File: src/rtl/fpu_issue_ctl.sv
`default_nettype none
// ============================================================================
// Module      : fpu_issue_ctl
// Description : Execute-side initiator for the FPU execute slave. Presents one
//               decoded FPU micro-op for a single cycle, drives the FPU hold
//               from its HOLD status, and turns the returned result into a
//               one-cycle FPR writeback or SR.T update. Results are squashed
//               when a branch flush arrives while an op is in flight.
//               Optional hold watchdog: define FPU_ISSUE_TIMEOUT_EN.
// Revision    : 1.0 - initial release
// ============================================================================
module fpu_issue_ctl #(
    parameter logic [5:0] UCMD_NOP    = 6'h00,
    parameter logic [5:0] UCMD_FCMP   = 6'h0D,
    parameter int         CNT_W       = 5,
    parameter int         TIMEOUT_CYC = 24
) (
    input  logic             clock,
    input  logic             reset,
    input  logic             in_valid,
    output logic             in_ready,
    input  logic [7:0]       in_cmd,
    input  logic [7:0]       in_ixt,
    input  logic [5:0]       in_rs,
    input  logic [5:0]       in_rt,
    input  logic [5:0]       in_rn,
    input  logic [63:0]      in_vals,
    input  logic [63:0]      in_valt,
    input  logic             flush,
    output logic [7:0]       fpu_cmd,
    output logic [7:0]       fpu_ixt,
    output logic [5:0]       fpu_rs,
    output logic [5:0]       fpu_rt,
    output logic [5:0]       fpu_rn,
    output logic [63:0]      fpu_vals,
    output logic [63:0]      fpu_valt,
    output logic             fpu_flush,
    output logic             fpu_hold,
    input  logic [1:0]       fpu_ok,
    input  logic [63:0]      fpu_val,
    input  logic [5:0]       fpu_id,
    input  logic             fpu_srt,
    output logic             wb_valid,
    output logic [5:0]       wb_id,
    output logic [63:0]      wb_val,
    output logic             srt_valid,
    output logic             srt,
    output logic             busy,
    output logic [CNT_W-1:0] hold_cnt,
    output logic             err_timeout
);

    typedef enum logic [1:0] {
        S_IDLE  = 2'd0,
        S_ISSUE = 2'd1,
        S_WAIT  = 2'd2,
        S_WB    = 2'd3
    } state_t;

    localparam logic [1:0] c_OK_READY = 2'b00;
    localparam logic [1:0] c_OK_OK    = 2'b01;
    localparam logic [1:0] c_OK_HOLD  = 2'b10;

`ifdef FPU_ISSUE_TIMEOUT_EN
    localparam logic c_TO_EN = 1'b1;
`else
    localparam logic c_TO_EN = 1'b0;
`endif
    localparam logic [CNT_W-1:0] c_TO_CNT  = CNT_W'(TIMEOUT_CYC);
    localparam logic [CNT_W-1:0] c_CNT_MAX = {CNT_W{1'b1}};

    state_t           r_state;
    state_t           w_state_nxt;
    logic             r_is_cmp;
    logic             r_squash;
    logic [CNT_W-1:0] r_hold_cnt;
    logic             w_accept;
    logic             w_busy;
    logic             w_hold_st;
    logic             w_timeout;

    // Handshake and hold decode; the hold is the one output allowed to follow
    // the FPU status combinationally so the FPU sees it in the same cycle.
    always_comb begin
        w_busy    = (r_state != S_IDLE);
        in_ready  = (r_state == S_IDLE) || (r_state == S_WB);
        busy      = w_busy;
        w_accept  = in_valid && in_ready && !flush;
        w_hold_st = (r_state == S_WAIT) && (fpu_ok == c_OK_HOLD);
        w_timeout = c_TO_EN && w_hold_st && (r_hold_cnt == c_TO_CNT);
        fpu_hold  = w_hold_st && !w_timeout;
    end

    // Next-state decode for the issue sequence.
    always_comb begin
        w_state_nxt = r_state;
        case (r_state)
            S_IDLE:  if (w_accept) w_state_nxt = S_ISSUE;
            S_ISSUE: w_state_nxt = S_WAIT;
            S_WAIT: begin
                if (w_timeout)                w_state_nxt = S_IDLE;
                else if (fpu_ok == c_OK_HOLD) w_state_nxt = S_WAIT;
                else if (fpu_ok == c_OK_OK)   w_state_nxt = S_WB;
                else                          w_state_nxt = S_IDLE;
            end
            S_WB:    w_state_nxt = w_accept ? S_ISSUE : S_IDLE;
            default: w_state_nxt = S_IDLE;
        endcase
    end

    // State register.
    always_ff @(posedge clock) begin
        if (reset) r_state <= S_IDLE;
        else       r_state <= w_state_nxt;
    end

    // Command, status capture and strobe registers.
    always_ff @(posedge clock) begin
        if (reset) begin
            fpu_cmd     <= {2'b00, UCMD_NOP};
            fpu_ixt     <= '0;
            fpu_rs      <= '0;
            fpu_rt      <= '0;
            fpu_rn      <= '0;
            fpu_vals    <= '0;
            fpu_valt    <= '0;
            fpu_flush   <= 1'b0;
            wb_valid    <= 1'b0;
            wb_id       <= '0;
            wb_val      <= '0;
            srt_valid   <= 1'b0;
            srt         <= 1'b0;
            err_timeout <= 1'b0;
            r_is_cmp    <= 1'b0;
            r_squash    <= 1'b0;
            r_hold_cnt  <= '0;
        end else begin
            // The command is only non-NOP for the single ISSUE cycle.
            fpu_cmd     <= {2'b00, UCMD_NOP};
            wb_valid    <= 1'b0;
            srt_valid   <= 1'b0;
            err_timeout <= w_timeout;
            // One flush pulse per squashed op; a watchdog drop also flushes.
            fpu_flush   <= (w_busy && flush && !r_squash) || w_timeout;

            if (w_accept) begin
                fpu_cmd    <= in_cmd;
                fpu_ixt    <= in_ixt;
                fpu_rs     <= in_rs;
                fpu_rt     <= in_rt;
                fpu_rn     <= in_rn;
                fpu_vals   <= in_vals;
                fpu_valt   <= in_valt;
                r_is_cmp   <= (in_cmd[5:0] == UCMD_FCMP);
                r_hold_cnt <= '0;
            end else if (w_hold_st && !w_timeout && (r_hold_cnt != c_CNT_MAX)) begin
                r_hold_cnt <= r_hold_cnt + 1'b1;
            end

            if (w_accept || (w_state_nxt == S_IDLE)) r_squash <= 1'b0;
            else if (w_busy && flush)               r_squash <= 1'b1;

            // A flush arriving with the OK status squashes that same result.
            if ((r_state == S_WAIT) && (fpu_ok == c_OK_OK)) begin
                wb_id     <= fpu_id;
                wb_val    <= fpu_val;
                srt       <= fpu_srt;
                wb_valid  <= !r_is_cmp && !r_squash && !flush;
                srt_valid <= r_is_cmp && !r_squash && !flush;
            end
        end
    end

    assign hold_cnt = r_hold_cnt;

endmodule
`default_nettype wire

File: config.mk
export PLATFORM = ihp-sg13g2
export DESIGN_NAME = fpu_issue_ctl
export DESIGN_NICKNAME = d
export VERILOG_FILES = /design/src/rtl/fpu_issue_ctl.sv
export SDC_FILE = /design/constraint.sdc
export NUM_CORES = 1
export LEC_CHECK = 0
export BUFFER_PORTS_ARGS = -buffer_cell sg13g2_buf_2
export CAP_MARGIN = 15
export CORE_ASPECT_RATIO = 1.75
export CORE_MARGIN = 24
export CORE_UTILIZATION = 30
export CTS_CLUSTER_SIZE = 6
export DETAILED_ROUTE_END_ITERATION = 10
export GPL_ROUTABILITY_DRIVEN = 0
export HOLD_SLACK_MARGIN = 0.15
export PLACE_DENSITY_LB_ADDON = 0.05
export SYNTH_ARGS = -nofsm -noshare
export SYNTH_HDL_FRONTEND = slang
export SYNTH_SLANG_ARGS = --single-unit
File: constraint.sdc
create_clock -name clock -period 0.9 [get_ports clock]
set_input_delay 0.045 -clock clock [delete_from_list [all_inputs] [get_ports clock]]
set_output_delay 0.045 -clock clock [all_outputs]
set_load 0.02 [all_outputs]
==> results of run 1 <==
-- worst max-delay path, cell delays in order, from the launching register on --
cell and delay [ns]:
sg13g2_dfrbpq_2 0.19, sg13g2_buf_2 0.07, sg13g2_nor2b_2 0.12, sg13g2_buf_2 0.09, sg13g2_nand2_2 0.06, sg13g2_buf_8 0.12
sg13g2_buf_16 0.10, sg13g2_buf_16 0.08, sg13g2_nand2_2 0.04, sg13g2_a21oi_2 0.05
-- routing by layer --
| metal | track usage, % | wire length, um | vias up |
|---|---|---|---|
| Metal2 | 17.8 | 26600 | 4462 |
| Metal4 | 0.00971 | 190 | 6 |
| Metal5 | 0 | 18 | - |
| Metal3 | 16.9 | 32000 | 51 |
| Metal1 | - | - | 5427 |
-- cell families after synthesis --
kind of cell / synth area share, %
xor+xnor: 0.0791
buf+inv: 8.94
compound gates: 11.6
flops: 65.4
simple gates: 13.9
other cells: 0.0791
-- metrics by stage --
| step | worst slack, ns | area, um2 | power [mW] | util [%] |
|---|---|---|---|---|
| 3_3_place_gp | -0.177 | 25700 | 17.3 | 42.8 |
| 6_report | -0.161 | 35100 | 31.4 | 58.6 |
| 5_1_grt | -0.244 | 35100 | 32.2 | 58.6 |
| 3_5_place_dp | -0.208 | 25700 | 17.3 | 42.8 |
| 4_1_cts | -0.173 | 34300 | 31.4 | 57.2 |
| 2_1_floorplan | -0.214 | 20100 | 16.2 | - |
-- final cells by class --
cell class / count / area (um2) / area share, %
clock buffer: 61 / 2610 / 7.44
clock inverter: 1 / 5.44 / 0.0155
inverter: 157 / 855 / 2.43
multi-input combinational: 575 / 5670 / 16.1
sequential: 245 / 12000 / 34.2
tie: 246 / 1790 / 5.08
timing repair buffer: 876 / 12200 / 34.7
-- timing repair --
item,in CTS,in global routing
resized for setup,298,79
pin swaps,106,23
setup buffers,15,18
endpoints found under the hold margin,241,3
setup endpoints to repair,244,247
-- state kept, by name, summed over array words and instances, names as in the netlist --
register	count
wb_valid	1
fpu_cmd	8
fpu_vals	64
r_squash	1
fpu_rs	6
fpu_flush	1
wb_val	64
fpu_rn	6
r_state	2
srt	1
hold_cnt	5
srt_valid	1
wb_id	6
fpu_valt	64
fpu_rt	6
r_is_cmp	1
fpu_ixt	8
-- power by group --
part / switching [mW] / total [mW] / internal (mW)
registers: 0.129 / 15.4 / 15.3
logic: 1.23 / 2.85 / 1.62
clock network: 3.90 / 13.1 / 9.24
-- cell usage in the layout, fill, tap and decap left out, types with 2 or more instances in the layout --
cell and count:
sg13g2_dfrbpq_2 2, sg13g2_nor3_2 2, sg13g2_nor4_2 2, sg13g2_nand2_1 155, sg13g2_buf_4 5, sg13g2_buf_16 107, sg13g2_dfrbpq_1 243, sg13g2_nand2_2 145
sg13g2_nor2b_2 3, sg13g2_buf_8 52, sg13g2_and2_1 10, sg13g2_a21oi_2 73, sg13g2_buf_1 37, sg13g2_nor2_2 2, sg13g2_nand2b_1 3, sg13g2_or2_1 3
sg13g2_a21oi_1 4, sg13g2_nor2_1 4, sg13g2_inv_1 158, sg13g2_o21ai_1 158, sg13g2_dlygate4sd3_1 238, sg13g2_tiehi 245, sg13g2_nand3_1 2, sg13g2_nor2b_1 3
sg13g2_buf_2 498
-- path summary, 6_finish.rpt --
check	from	end	slack [ns]	cells past startpoint
setup reg to reg	r_state[1]$_SDFF_PP0_	wb_val[14]$_SDFFE_PP0P_	-0.16	9
hold / removal	fpu_ok[1]	wb_valid$_SDFF_PP0_	0.11	5
setup / recovery	r_state[1]$_SDFF_PP0_	wb_val[14]$_SDFFE_PP0P_	-0.16	9
hold reg to reg	fpu_valt[20]$_SDFFE_PP0P_	fpu_valt[20]$_SDFFE_PP0P_	0.28	2
==> impl_metrics.tcl, run 1 <==
set metrics [dict create \
    clkLatencyLatePin_ns 0.27 \
    setup_ws_ns -0.161 \
    timing.slew.headroom_pct 89.5 \
    finalMaxSlewViolations 0 \
    leading_register_cell_type_out_of_synthesis "sg13g2_dfrbpq_1" \
    timing.max_cap.violations 0 \
    cts-hold-fix-buffers 238 \
    period_needed_ns 1.06 \
    hpwl_um 45500 \
    synth.lib_cells_used.distinct 26 \
    initial_utilization_pct 30.6 \
    cell_count_final_fillers_out 2161 \
    ys.warnings.count 1 \
    fp.coreArea_mm2 0.0600 \
    drive_gt1_share_pct 41.3 \
    tritoncts "done" \
    critical_path.max_fanout 8 \
    clock.fmax_mhz 943 \
    i_o_pins 484 \
    tapCellCount 0 \
    synthDominantCellAreaShare_pct 65.4 \
    ys_top_cells_by_count "sg13g2_nand2_1, sg13g2_dfrbpq_1, sg13g2_o21ai_1" \
    transition_time_of_the_tightest_slew_check_pin_ns 0.263 \
    number_of_antenna_violations_at_the_first_check_in_global_routing 0 \
    vias 9946 \
    clockRootBuffer "sg13g2_buf_16" \
    leftover_overflow_at_the_end_of_global_routing 0 \
    synth.top_cells.by_area "sg13g2_dfrbpq_1, sg13g2_nand2_1, sg13g2_o21ai_1" \
    maximum_number_of_pins_on_one_net_before_global_route_repair 9 \
    cp.arrival_ns 1.20 \
    synth_seq_area_share_pct 65.4 \
    die_height_um 375 \
    grt_pass1_vias 11300 \
    dr.first_iter.drc_count 274 \
    placement_rows 85 \
    synthesis.area_mm2 0.0184 \
    report.final.hold_viol_count 0 \
    detail-route-antenna-nets 0 \
    clock_sinks 245 \
    syn-mean-instance-area_um2 17.6 \
    floorplan.die.width_um 235 \
    synth.largest_area_cell "sg13g2_dfrbpq_1" \
    number_of_max_fanout_violations_in_the_final_report 0 \
    cts.htree.levels 3 \
    yosysMostFrequentCell "sg13g2_nand2_1" \
    setup_repair_after_global_routing_missed_its_margin "true" \
    floorplan.die_area_mm2 0.0882 \
    remaining_drc_errors 0 \
    finClkSkew_ns 0.00458 \
    syn_inst 1041 \
    power_per_cell_area_mw_per_mm2 893 \
    layout-area-overhead-vs-synth_pct 91.5 \
    antenna_cells 0 \
    violated_checks "negative setup slack" \
    final_min_period_over_clock_period_pct 118 \
    design.final.nets 2390 \
    worstSetupPathType "reg2reg" \
    setup_tns_ns -29.23 \
    ir_drop_v 0.0124 \
    power_leakage_nw 1910 \
    hold_path_class "in2reg" \
    via_density_per_instance 4.60 \
    wl_per_cell_um 27.2 \
    timing.critical_path.to_type "flop" \
    finalWirelength_um 58800 \
    detail_route.first_pass.iterations 4 \
    cts.reportedPaths.clkPinSlew_ns 0.02 \
    track_usage_pct 8.67 \
    ys_ff_latch 245 \
    kind_of_launch_point_of_the_worst_setup_path "flop" \
    fillerInstances 3103 \
    timing.final.setup_violations 233 \
    port-buffer-count 482 \
    cts_inserted_buffers 50 \
    placed_cell_count 1836 \
    status "complete, but fails checks" \
    cp.required_ns 1.04 \
    fin_worst_hold_slack_ns 0.110 \
    wire_length_of_the_first_global_routing_pass_um 85400 \
    cts-root-to-sink-buffers 3 \
]
Power figures use the tool's default switching activity.
==> inputs of run 2 (changes only) <==
- ABC_AREA: unset -> 1
==> impl_metrics.tcl, run 2 <==
set metrics [dict create \
    remaining_drc_errors 0 \
    transition_time_of_the_tightest_slew_check_pin_ns 0.210 \
    critical-path-top-delay-family "buffers and inverters" \
    grt_pass1_vias 11000 \
    cp.arrival_ns 1.18 \
    wl_per_cell_um 27.1 \
    tritoncts "done" \
    timing.final.setup_violations 239 \
    floorplan.die_area_mm2 0.0892 \
    power_per_cell_area_mw_per_mm2 908 \
    finClkSkew_ns 0.00542 \
    fillerInstances 3208 \
    period_needed_ns 1.04 \
    placement_rows 86 \
    ys.warnings.count 1 \
    cp.required_ns 1.03 \
    hold_path_class "in2reg" \
    detail-route-antenna-nets 0 \
    topRoutingLayerUsed "Metal4" \
    worstSetupPathType "reg2reg" \
    power_switching_mw 5.34 \
    pre_cts_slack_ns -0.186 \
    layout-area-overhead-vs-synth_pct 87.0 \
    r2r-end "fpu_vals[13]$_SDFFE_PP0P_" \
    number_of_antenna_violations_at_the_first_check_in_global_routing 0 \
    critPathBufInv 3 \
    clkLatencyLatePin_ns 0.28 \
    dr_wl_metal3_um 31100 \
    critPathMaxStageDelay_ns 0.19 \
    syn_inst 1054 \
    yosysMostFrequentCell "sg13g2_dfrbpq_1" \
    violated_checks "negative setup slack" \
    layout.area.seq_mm2 0.0120 \
    cts_inserted_buffers 50 \
    critical_path.max_fanout 8 \
    clock_sinks 245 \
    drive_gt1_share_pct 37.1 \
    synthDominantCellAreaShare_pct 64.5 \
    fin_total_pwr_mw 31.6 \
    antenna_cells 0 \
    design.final.nets 2402 \
    synth.top_cells.by_area "sg13g2_dfrbpq_1, sg13g2_o21ai_1, sg13g2_inv_1" \
    initial_utilization_pct 30.4 \
    metal4RoutedLength_um 180 \
    leftover_overflow_at_the_end_of_global_routing 0 \
    report.final.hold_viol_count 0 \
    status "complete, but fails checks" \
    die_height_um 377 \
    detail_route.first_pass.iterations 4 \
    synthesis.area_mm2 0.0186 \
    worstPathCellList "xnor2_1 -> nand2_2 -> nor2_2 -> buf_8 -> buf_16 -> buf_16 -> nand2_2 -> o21ai_1" \
    leading_register_cell_type_out_of_synthesis "sg13g2_dfrbpq_1" \
    kind_of_launch_point_of_the_worst_setup_path "flop" \
    setup_repair_after_global_routing_missed_its_margin "true" \
    finalMaxSlewViolations 0 \
    worst_r2r_path_depth 8 \
    via_density_per_instance 4.52 \
    final_min_period_over_clock_period_pct 116 \
    hpwl_um 46100 \
    maximum_number_of_pins_on_one_net_before_global_route_repair 9 \
    multi_input_area_mm2 0.00481 \
    synth_seq_area_share_pct 64.5 \
    timing.max_cap.violations 0 \
    wire_length_of_the_first_global_routing_pass_um 83900 \
    ys_ff_latch 245 \
    cts.reportedPaths.clkPinSlew_ns 0.02 \
    floorplan.die.width_um 236 \
    p_clk_share_pct 41.5 \
    clock.fmax_mhz 957 \
    cts.htree.levels 3 \
    worstSetupPathDepth 8 \
    top_regs "fpu_vals (64), fpu_valt (64), wb_val (64)" \
    worstSetupStartpoint "r_state[0]$_SDFF_PP0_" \
    synth.largest_area_cell "sg13g2_dfrbpq_1" \
    fin_worst_hold_slack_ns 0.198 \
    worstReg2RegStart "r_state[0]$_SDFF_PP0_" \
    regToRegSetupSlack_ns -0.14 \
    tapCellCount 0 \
    syn-mean-instance-area_um2 17.7 \
    ys_top_cells_by_count "sg13g2_dfrbpq_1, sg13g2_inv_1, sg13g2_o21ai_1" \
    vias 9823 \
    cts-root-to-sink-buffers 3 \
    comb_power_share_pct 9.7 \
    mostFrequentLayoutCells "sg13g2_buf_2, sg13g2_tiehi, sg13g2_dfrbpq_1, sg13g2_dlygate4sd3_1, sg13g2_inv_1" \
    clockRootBuffer "sg13g2_buf_16" \
    internal_power_mw 26.3 \
    i_o_pins 484 \
    port-buffer-count 482 \
    critical-path-slowest-cell "sg13g2_dfrbpq_1" \
    setup_ws_ns -0.145 \
    synth.lib_cells_used.distinct 23 \
    dr.first_iter.drc_count 279 \
    timing.slew.headroom_pct 91.6 \
    finalWirelength_um 59000 \
    pwr-share-seq_pct 48.8 \
    layout_commonest_cell "sg13g2_buf_2" \
    number_of_max_fanout_violations_in_the_final_report 0 \
    power_leakage_nw 2010 \
    drt-metal2-wl_um 27800 \
    ir_drop_v 0.0217 \
    track_usage_pct 8.53 \
    critPathCapture "fpu_vals[13]$_SDFFE_PP0P_" \
    switching_share_pct 16.9 \
    fp.coreArea_mm2 0.0612 \
    timing.critical_path.to_type "flop" \
]
[run 2: kinds of logic (layout without fill, tap and decap cells)]
kind of cell           count (synthesis)  count (layout)  synth area share [%]
AO/OA/AOI/OAI                        304             304                  14.8
buffers and inverters                301            1176                  12.3
flip-flops                           245             245                  64.5
AND/OR/NAND/NOR                      199             199                  8.02
XOR/XNOR                               3               3                 0.234
other                                  2             246                0.0780
[run 2: what timing repair did]
action                                  in CTS  in global routing
hold endpoints to repair                   240                  0
hold buffers                               237                  0
setup buffers                               18                  9
cloned                                       0                  0
pin swaps                                   19                 23
gates resized for setup                    149                112
endpoints found under the setup margin     245                247
[run 2: how the worst min path moves through the flow]
stage / end / slack (ns) / cells after the start / from
after floorplan: fpu_flush$_SDFF_PP0_ / 0.10 / 1 / reset
after global placement: fpu_flush$_SDFF_PP0_ / 0.20 / 2 / reset
after detailed placement: fpu_cmd[7]$_SDFF_PP0_ / 0.20 / 2 / in_cmd[7]
after CTS: hold_cnt[1]$_SDFFE_PP0P_ / 0.16 / 7 / fpu_ok[1]
after global routing: hold_cnt[1]$_SDFFE_PP0P_ / 0.17 / 7 / fpu_ok[1]
final: hold_cnt[1]$_SDFFE_PP0P_ / 0.20 / 7 / fpu_ok[1]
[run 2: layer usage]
| metal | up-vias | GRT usage, % |
|---|---|---|
| Metal5 | - | 0 |
| Metal4 | 0 | 0 |
| Metal3 | 40 | 16.1 |
| Metal2 | 4318 | 18.1 |
| Metal1 | 5465 | - |
[run 2: power groups by stage]
stage          combinational (mW)  clock [mW]  sequential, mW
2_1_floorplan               0.720           0            15.7
3_3_place_gp                 2.01           0            15.5
3_5_place_dp                 2.01           0            15.5
4_1_cts                      2.92        13.3            15.4
5_1_grt                      3.29        13.8            15.5
6_report                     3.06        13.1            15.4
[run 2: metrics by stage]
| step | area, um2 | util, % | cells | setup TNS, ns |
|---|---|---|---|---|
| 2_1_floorplan | 20700 | - | 1298 | -15.89 |
| 3_3_place_gp | 25900 | 42.4 | 1854 | -23.82 |
| 3_5_place_dp | 25900 | 42.4 | 1854 | -25.70 |
| 4_1_cts | 33900 | 55.4 | 2169 | -21.84 |
| 5_1_grt | 34800 | 56.9 | 2173 | -43.05 |
| 6_report | 34800 | 56.9 | 2173 | -23.03 |
[run 2: final cells by class]
class | count | share of cell area, %
Clock buffer | 61 | 7.51
Clock inverter | 1 | 0.0156
Inverter | 239 | 3.87
Multi-Input combinational cell | 506 | 13.8
Sequential cell | 245 | 34.5
Tie cell | 246 | 5.13
Timing Repair Buffer | 875 | 35.1
[run 2: worst reg2reg max path: stages (launching register included)]
cell             delay, ns
sg13g2_dfrbpq_1       0.19
sg13g2_xnor2_1        0.12
sg13g2_nand2_2        0.08
sg13g2_nor2_2         0.12
sg13g2_buf_8          0.14
sg13g2_buf_16         0.10
sg13g2_buf_16         0.07
sg13g2_nand2_2        0.04
sg13g2_o21ai_1        0.05
==> inputs of run 3 (changes only) <==
- CORE_UTILIZATION: 30 -> 44
==> impl_metrics.tcl, run 3 (synthesized netlist as in run 2, its figures left out) <==
set metrics [dict create \
    power_per_cell_area_mw_per_mm2 898 \
    hpwl_um 43300 \
    hold_path_class "in2reg" \
    cts.reportedPaths.clkPinSlew_ns 0.03 \
    finClkSkew_ns 0.00528 \
    fin_worst_hold_slack_ns 0.197 \
    timing.final.setup_violations 231 \
    clockRootBuffer "sg13g2_buf_8" \
    tapCellCount 0 \
    clock.fmax_mhz 889 \
    violated_checks "negative setup slack" \
    initial_utilization_pct 44.7 \
    topRoutingLayerUsed "Metal5" \
    cts.htree.levels 3 \
    ir_drop_v 0.0172 \
    tritoncts "done" \
    design.final.nets 2411 \
    metal4RoutedLength_um 3510 \
    cp.required_ns 1.06 \
    floorplan.die.width_um 203 \
    dr.first_iter.drc_count 816 \
    cts_inserted_buffers 50 \
    cp.arrival_ns 1.29 \
    status "complete, but fails checks" \
    via_density_per_instance 5.18 \
    die_height_um 320 \
    leftover_overflow_at_the_end_of_global_routing 0 \
    kind_of_launch_point_of_the_worst_setup_path "flop" \
    grt_pass1_vias 11300 \
    maximum_number_of_pins_on_one_net_before_global_route_repair 9 \
    layout-area-overhead-vs-synth_pct 85.0 \
    setup_tns_ns -26.37 \
    remaining_drc_errors 0 \
    critical_path.max_fanout 7 \
    dr_wl_metal3_um 29400 \
    finalWirelength_um 68700 \
    top_regs "fpu_vals (64), fpu_valt (64), wb_val (64)" \
    setup_repair_after_global_routing_missed_its_margin "true" \
    fp.coreArea_mm2 0.0416 \
    placement_rows 71 \
    floorplan.die_area_mm2 0.0651 \
    drive_gt1_share_pct 37.9 \
    drt-metal2-wl_um 35800 \
    i_o_pins 484 \
    setup_ws_ns -0.225 \
    wire_length_of_the_first_global_routing_pass_um 90000 \
    finalMaxSlewViolations 0 \
    report.final.hold_viol_count 0 \
    transition_time_of_the_tightest_slew_check_pin_ns 0.204 \
    fillerInstances 1329 \
    worstSetupPathType "reg2reg" \
    clkLatencyLatePin_ns 0.32 \
    period_needed_ns 1.13 \
    wl_per_cell_um 31.5 \
    timing.critical_path.to_type "flop" \
    mostFrequentLayoutCells "sg13g2_buf_2, sg13g2_tiehi, sg13g2_dfrbpq_1, sg13g2_inv_1, sg13g2_dlygate4sd3_1" \
    number_of_antenna_violations_at_the_first_check_in_global_routing 0 \
    timing.max_cap.violations 0 \
    detail-route-antenna-nets 0 \
    antenna_cells 0 \
    placed_cell_count 1856 \
    final_min_period_over_clock_period_pct 125 \
    cts-root-to-sink-buffers 3 \
    number_of_max_fanout_violations_in_the_final_report 0 \
    port-buffer-count 482 \
    clock_sinks 245 \
    vias 11300 \
    detail_route.first_pass.iterations 5 \
    cell_count_final_fillers_out 2182 \
    layout_commonest_cell "sg13g2_buf_2" \
    timing.slew.headroom_pct 91.9 \
    power_leakage_nw 874 \
    track_usage_pct 12.5 \
]
-- run 3: cell count changes in the layout (fill, tap and decap cells not counted), moves of 2 or more --
cell	change
sg13g2_buf_1	+12
sg13g2_dfrbpq_2	+2
sg13g2_nand2_2	+32
sg13g2_buf_4	+4
sg13g2_nor2_2	-2
sg13g2_nor2_1	+2
sg13g2_nor2b_1	+2
sg13g2_dfrbpq_1	-2
sg13g2_nand2_1	-32
sg13g2_a21oi_1	+6
sg13g2_nor2b_2	-2
sg13g2_a21oi_2	-6
sg13g2_buf_8	+11
sg13g2_buf_16	-18
-- run 3: layout make-up --
cell class | count | area (um2) | share of cell area [%]
timing repair buffer | 884 | 12000 | 34.9
sequential | 245 | 12000 | 34.9
multi-input combinational | 506 | 4880 | 14.2
clock buffer | 61 | 2420 | 7.03
tie | 246 | 1790 | 5.19
inverter | 239 | 1310 | 3.81
clock inverter | 1 | 5.44 | 0.0158
-- run 3: stage by stage --
step                      util [%]  setup slack, ns  instance area [um2]  power [mW]
final                         82.7           -0.225                34400        30.9
after global routing          82.7           -0.304                34400        31.6
after CTS                     79.8           -0.141                33200        30.4
after detailed placement      62.3           -0.152                25900        17.5
after global placement        62.3           -0.154                25900        17.5
after floorplan                  -           -0.107                20700        16.5
-- run 3: timing repair --
item / 4_1_cts / 5_1_grt
endpoints found under the setup margin: 233 / 246
endpoints found under the hold margin: 240 / 2
setup buffers: 12 / 15
resized for setup: 124 / 122
pin swaps: 4 / 18
hold buffers: 236 / 1
-- run 3: path summary, 6_finish.rpt --
path | endpoint | slack [ns] | cells past startpoint | start
worst max-delay path | fpu_valt[42]$_SDFFE_PP0P_ | -0.23 | 8 | r_state[1]$_SDFF_PP0_
worst min-delay path | srt_valid$_SDFF_PP0_ | 0.20 | 7 | fpu_ok[0]
worst max register to register | fpu_valt[42]$_SDFFE_PP0P_ | -0.23 | 8 | r_state[1]$_SDFF_PP0_
worst min register to register | wb_val[56]$_SDFFE_PP0P_ | 0.28 | 2 | wb_val[56]$_SDFFE_PP0P_
-- run 3: routing by layer --
layer	up-vias	global-route usage (%)
Metal1	5473	-
Metal2	5394	30.9
Metal3	426	19.6
Metal4	2	0.807
Metal5	-	0
-- run 3: worst max-delay path, cell delays in order, from the launching register on --
cell	delay, ns
sg13g2_dfrbpq_2	0.19
sg13g2_xnor2_1	0.12
sg13g2_nand2_2	0.09
sg13g2_nor2_2	0.11
sg13g2_buf_8	0.14
sg13g2_buf_1	0.10
sg13g2_buf_8	0.08
sg13g2_nand2_1	0.06
sg13g2_o21ai_1	0.08
-- run 3: report_power, final --
group	switching, mW	internal [mW]
clock network	3.80	8.48
registers	0.160	15.3
logic	1.47	1.72
total	5.43	25.5
